$ cat src/rtl/spiker_reader.sv
// spiker_reader: input-side frame launcher for the spiker core.
//
// Software fills a shadow store of N_REG spike words. A start command copies
// the shadow store into a separate frame register, and the frame is presented
// to the core for N_STEPS valid/ready handshakes. The frame register is
// loaded only at launch, so shadow writes never disturb a frame in flight.
//
// Ports:
//   clk_i, rst_ni         clock, asynchronous active-low reset
//   test_mode_i           launch even when not every word has been written
//   reg_we_i/idx_i/data_i shadow word write port
//   start_i               launch request (pulse), honoured only in IDLE
//   clear_i               synchronous abort; clears shadow, mask and error
//   data_in_o/valid_o     spike vector and valid towards the core
//   ready_i               core accepts the current step
//   sample_o              one-cycle pulse per completed step
//   busy_o, done_o, err_o frame in flight, frame-complete pulse, sticky error
module spiker_reader #(
    parameter int unsigned WIDTH      = 32,
    parameter int unsigned N_SPIKES   = 784,
    parameter int unsigned N_REG      = 25,
    parameter int unsigned DATA_WIDTH = 800,
    parameter int unsigned N_STEPS    = 15
) (
    input  logic                     clk_i,
    input  logic                     rst_ni,
    input  logic                     test_mode_i,
    input  logic                     reg_we_i,
    input  logic [$clog2(N_REG)-1:0] reg_idx_i,
    input  logic [WIDTH-1:0]         reg_data_i,
    input  logic                     start_i,
    input  logic                     clear_i,
    output logic [DATA_WIDTH-1:0]    data_in_o,
    output logic                     valid_o,
    input  logic                     ready_i,
    output logic                     sample_o,
    output logic                     busy_o,
    output logic                     done_o,
    output logic                     err_o
);

    localparam int unsigned CntW = $clog2(N_STEPS + 1);
    // Only the low N_SPIKES bits carry spikes; the padding bits are forced to 0.
    localparam logic [DATA_WIDTH-1:0] SpikeMask =
        (DATA_WIDTH'(1) << N_SPIKES) - DATA_WIDTH'(1);

    typedef enum logic [1:0] {StIdle, StRun, StDone} state_e;

    state_e                  state_q, state_d;
    logic [CntW-1:0]         cnt_q, cnt_d;
    logic [DATA_WIDTH-1:0]   shadow_q, shadow_d;
    logic [N_REG-1:0]        mask_q, mask_d;
    logic [DATA_WIDTH-1:0]   data_q, data_d;
    logic                    err_q, err_d;
    logic                    sample_q, sample_d;
    logic                    idx_ok;

    assign idx_ok = 32'(reg_idx_i) < N_REG;

    always_ff @(posedge clk_i or negedge rst_ni) begin
        if (!rst_ni) begin
            state_q  <= StIdle;
            cnt_q    <= '0;
            shadow_q <= '0;
            mask_q   <= '0;
            data_q   <= '0;
            err_q    <= 1'b0;
            sample_q <= 1'b0;
        end else begin
            state_q  <= state_d;
            cnt_q    <= cnt_d;
            shadow_q <= shadow_d;
            mask_q   <= mask_d;
            data_q   <= data_d;
            err_q    <= err_d;
            sample_q <= sample_d;
        end
    end

    always_comb begin
        state_d  = state_q;
        cnt_d    = cnt_q;
        shadow_d = shadow_q;
        mask_d   = mask_q;
        data_d   = data_q;
        err_d    = err_q;
        sample_d = 1'b0;

        case (state_q)
            StIdle: begin
                if (start_i) begin
                    if ((&mask_q) || test_mode_i) begin
                        // Launch copies the shadow as it was before any
                        // same-cycle write; that write is applied below.
                        data_d  = shadow_q & SpikeMask;
                        mask_d  = '0;
                        cnt_d   = '0;
                        state_d = StRun;
                    end else begin
                        err_d = 1'b1;
                    end
                end
            end
            StRun: begin
                if (ready_i) begin
                    sample_d = 1'b1;
                    cnt_d    = cnt_q + CntW'(1);
                    if (cnt_q == CntW'(N_STEPS - 1)) begin
                        state_d = StDone;
                    end
                end
            end
            StDone: begin
                state_d = StIdle;
            end
            default: begin
                state_d = StIdle;
            end
        endcase

        if (reg_we_i) begin
            if (idx_ok) begin
                shadow_d[32'(reg_idx_i) * WIDTH +: WIDTH] = reg_data_i;
                mask_d[reg_idx_i]                          = 1'b1;
            end else begin
                err_d = 1'b1;
            end
        end

        // Abort overrides everything; the frame register keeps its last value.
        if (clear_i) begin
            state_d  = StIdle;
            cnt_d    = '0;
            shadow_d = '0;
            mask_d   = '0;
            err_d    = 1'b0;
            sample_d = 1'b0;
        end
    end

    assign data_in_o = data_q;
    assign valid_o   = (state_q == StRun);
    assign busy_o    = (state_q == StRun);
    assign done_o    = (state_q == StDone);
    assign sample_o  = sample_q;
    assign err_o     = err_q;

endmodule

$ cat config.mk
export PLATFORM = asap7
export DESIGN_NAME = spiker_reader
export DESIGN_NICKNAME = d
export VERILOG_FILES = /design/src/rtl/spiker_reader.sv
export SDC_FILE = /design/constraint.sdc
export NUM_CORES = 2
export LEC_CHECK = 0
export BUFFER_PORTS_ARGS = -buffer_cell BUFx4_ASAP7_75t_R
export CAP_MARGIN = 20
export CORE_MARGIN = 1
export CORE_UTILIZATION = 60
export CORNER = TC
export CTS_BUF_LIST = BUFx8_ASAP7_75t_R
export CTS_CLUSTER_SIZE = 8
export DETAILED_ROUTE_END_ITERATION = 7
export GPL_TIMING_DRIVEN = 0
export PLACE_DENSITY = 0.91
export SYNTH_ARGS = -nofsm -noshare
export SYNTH_HDL_FRONTEND = slang
export SYNTH_SLANG_ARGS = --single-unit
export TNS_END_PERCENT = 30
$ cat constraint.sdc
# times in ps, capacitances in fF
create_clock -name clk_i -period 360 [get_ports clk_i]
set_input_delay 54 -clock clk_i [delete_from_list [all_inputs] [get_ports clk_i]]
set_output_delay 54 -clock clk_i [all_outputs]
set_load 2 [all_outputs]
==> impl_metrics.json <==
{
  "outcome": "complete, but fails checks",
  "violations": "max-slew violations, negative setup slack",
  "io_pins": 849,
  "hold_viol_final": 0,
  "cts_tree": "built",
  "synth.top_cells.by_area": "DFFASRHQNx1, OAI22x1, AOI21x1",
  "area_growth_syn_to_layout_pct": 22.3,
  "yosysTopAreaCellShare": 0.609,
  "period_needed_ps": 361,
  "p_leak_nw": 760,
  "yosysSeqAreaShare": 0.609,
  "setup-tns-final_ps": -7.45,
  "layout_common_cells": "DFFASRHQNx1, TIEHIx1, INVx1",
  "rsz0062_at_grt": "true",
  "vias_per_cell": 8.26,
  "synth_seq_cells": 1601,
  "async_flop_share": 1.00,
  "slew_viol_final": 167,
  "crit_required_ps": 494,
  "tightest_slew_ps": 346,
  "clock_skew_ps": 10.7,
  "io_buffers": 810,
  "peakVddDrop_mv": 4.51,
  "root_buffer": "BUFx8",
  "critical_path_arrival_ps": 495,
  "die_area_sq_um": 1830,
  "wl_per_cell_um": 3.28,
  "drt_wl_total_um": 29300,
  "relSlewSlack": -0.0810,
  "cts_buffers": 218,
  "dr_total_vias": 73738,
  "cts_buffer_depth": 3,
  "crit_path_end_kind": "asynchronous set/reset pin",
  "drtIter0Drc": 2541,
  "ant_nets": 0,
  "grt_max_degree": 200,
  "clkLatencyLatePin_ps": 119,
  "grt_pass1_wl_um": 41200,
  "power.density_nw_per_um2": 9410,
  "final_cell_area_sq_um": 1220,
  "maxCapViolCount": 0,
  "crit_path_max_fanout": 114,
  "core_area_sq_um": 1650,
  "htree_levels": 4,
  "start_util": 0.605,
  "syn_area_per_cell_sq_um": 0.172,
  "final_layout_size_suffix_gt1_frac": 0.228,
  "drc": 0,
  "ys_types": 32,
  "fin_crit_sh": 1.00,
  "placementRows": 150,
  "gr-total-overflow": 0,
  "detailed_place.area_sq_um": 1170,
  "layout_setup_ws_ps": -1.15,
  "fp.dieW_um": 42.7,
  "grt_use_total": 0.188,
  "ys.flop_type": "DFFASRHQNx1",
  "hold_class": "in -> reg",
  "cts_sinks": 1601,
  "cp-start-kind": "input pin",
  "path_clk_slew_ps": 13,
  "dr.pass1.iters": 6,
  "die_y_um": 42.7,
  "synth_area_sq_um": 996,
  "ys_warn_count": 1,
  "grt_pass1_vias": 63970,
  "gp_congestion": 0.642,
  "fin_nets": 8578,
  "synth_top_area_cell": "DFFASRHQNx1",
  "hpwl_um": 21000,
  "criticalPathCategory": "in -> async",
  "fmax_mhz": 2770,
  "antennaDiodeCount": 0,
  "ff2ff_setup_slack_ps": -0.3,
  "setup_viol": 13,
  "postSynthCellCount": 5787
}
## critical path, cell delays in order
cell and delay, ps:
BUFx2 15, BUFx12 20, BUFx2 20, BUFx24 26, BUFx24 48, BUFx24 29, BUFx24 67, BUFx24 29
## final cells by class
| class | instances | area [sq um] |
|---|---|---|
| Clock buffer | 219 | 38.3 |
| Clock inverter | 17 | 3.94 |
| Tie cell | 1617 | 70.7 |
| Fill cell | 6223 | 429 |
| Inverter | 948 | 41.5 |
| Sequential cell | 1601 | 607 |
| Multi-Input combinational cell | 2685 | 302 |
| Tap cell | 376 | 11.0 |
| Buffer | 551 | 46.0 |
| Timing Repair Buffer | 912 | 97.5 |
## path summary, 6_finish.rpt
kind | cells after the start | startpoint | end
max in group clk_i | 7 | mask_q[18] | data_in_o[223]
min in group asynchronous | 4 | rst_ni | data_in_o[777]
min reg2reg | 1 | shadow_q[568] | shadow_q[568]
max | 8 | rst_ni | data_in_o[467]
min | 3 | reg_data_i[19] | shadow_q[147]
max reg2reg | 7 | mask_q[18] | data_in_o[223]
## synth_stat cells, types with 17 or more instances
cell,number
BUFx6f,49
BUFx2,401
NOR2x1,17
AO22x1,32
AND2x2,32
INVx1,948
AOI21x1,665
NAND2x1,83
OA21x2,134
AO32x1,68
DFFASRHQNx1,1601
OAI22x1,608
OR3x1,20
OA211x2,48
BUFx3,89
AND3x1,700
AO21x1,206
## logic make-up after synthesis
family / count (synthesis) / synth area share
DFF: 1601 / 0.609
other: 2 / 0.0000878
and+or+nand+nor: 906 / 0.0841
buffers and inverters: 1499 / 0.0875
AOI/OAI and AO/OA: 1779 / 0.219
## repair_timing
| action | in CTS | in global routing |
|---|---|---|
| pin swaps | 0 | 0 |
| endpoints found under the setup margin | 581 | 777 |
| gates cloned | 4 | 4 |
| setup buffers | 1 | 1 |
| hold buffers | 78 | 0 |
| hold endpoints to repair | 371 | 0 |
## report_power, final
group | internal, mW | total (mW) | switching [mW]
combinational | 1.25 | 2.82 | 1.58
clock | 2.08 | 3.94 | 1.86
sequential | 4.30 | 4.69 | 0.393
total | 7.63 | 11.5 | 3.83
## flip-flops by register name (all words and copies together), names as in the netlist
| signal | count |
|---|---|
| data_in_o | 784 |
| shadow_q | 784 |
| mask_q | 25 |
| cnt_q | 4 |
| state_q | 2 |
| err_o | 1 |
| sample_o | 1 |
## through the flow
step                cells  hold WS [ps]  total power [mW]  worst slack [ps]  utilization
finish               8926          9.77              11.5             -1.15        0.739
global placement     8588          55.6              7.51             -1430        0.705
global route         8926          1.17              11.7             -7.21        0.739
detailed placement   8602          56.1              7.50              -194        0.708
floorplan            7402          32.8              6.19              55.9            -
CTS                  8920        0.0931              11.4             -3.92        0.738
## metal layers
layer / share of wire / wire length [um] / global-route usage / vias to the layer above
M7: 0.00041 / 12 / 0 / -
M2: 0.24 / 7040 / 0.401 / 39820
M4: 0.22 / 6350 / 0.0954 / 1336
M3: 0.49 / 14300 / 0.378 / 9394
M5: 0.052 / 1510 / 0.0589 / 52
M1: - / - / - / 23131
M6: 0.0016 / 46 / 0 / 5
Power figures use the tool's default switching activity.
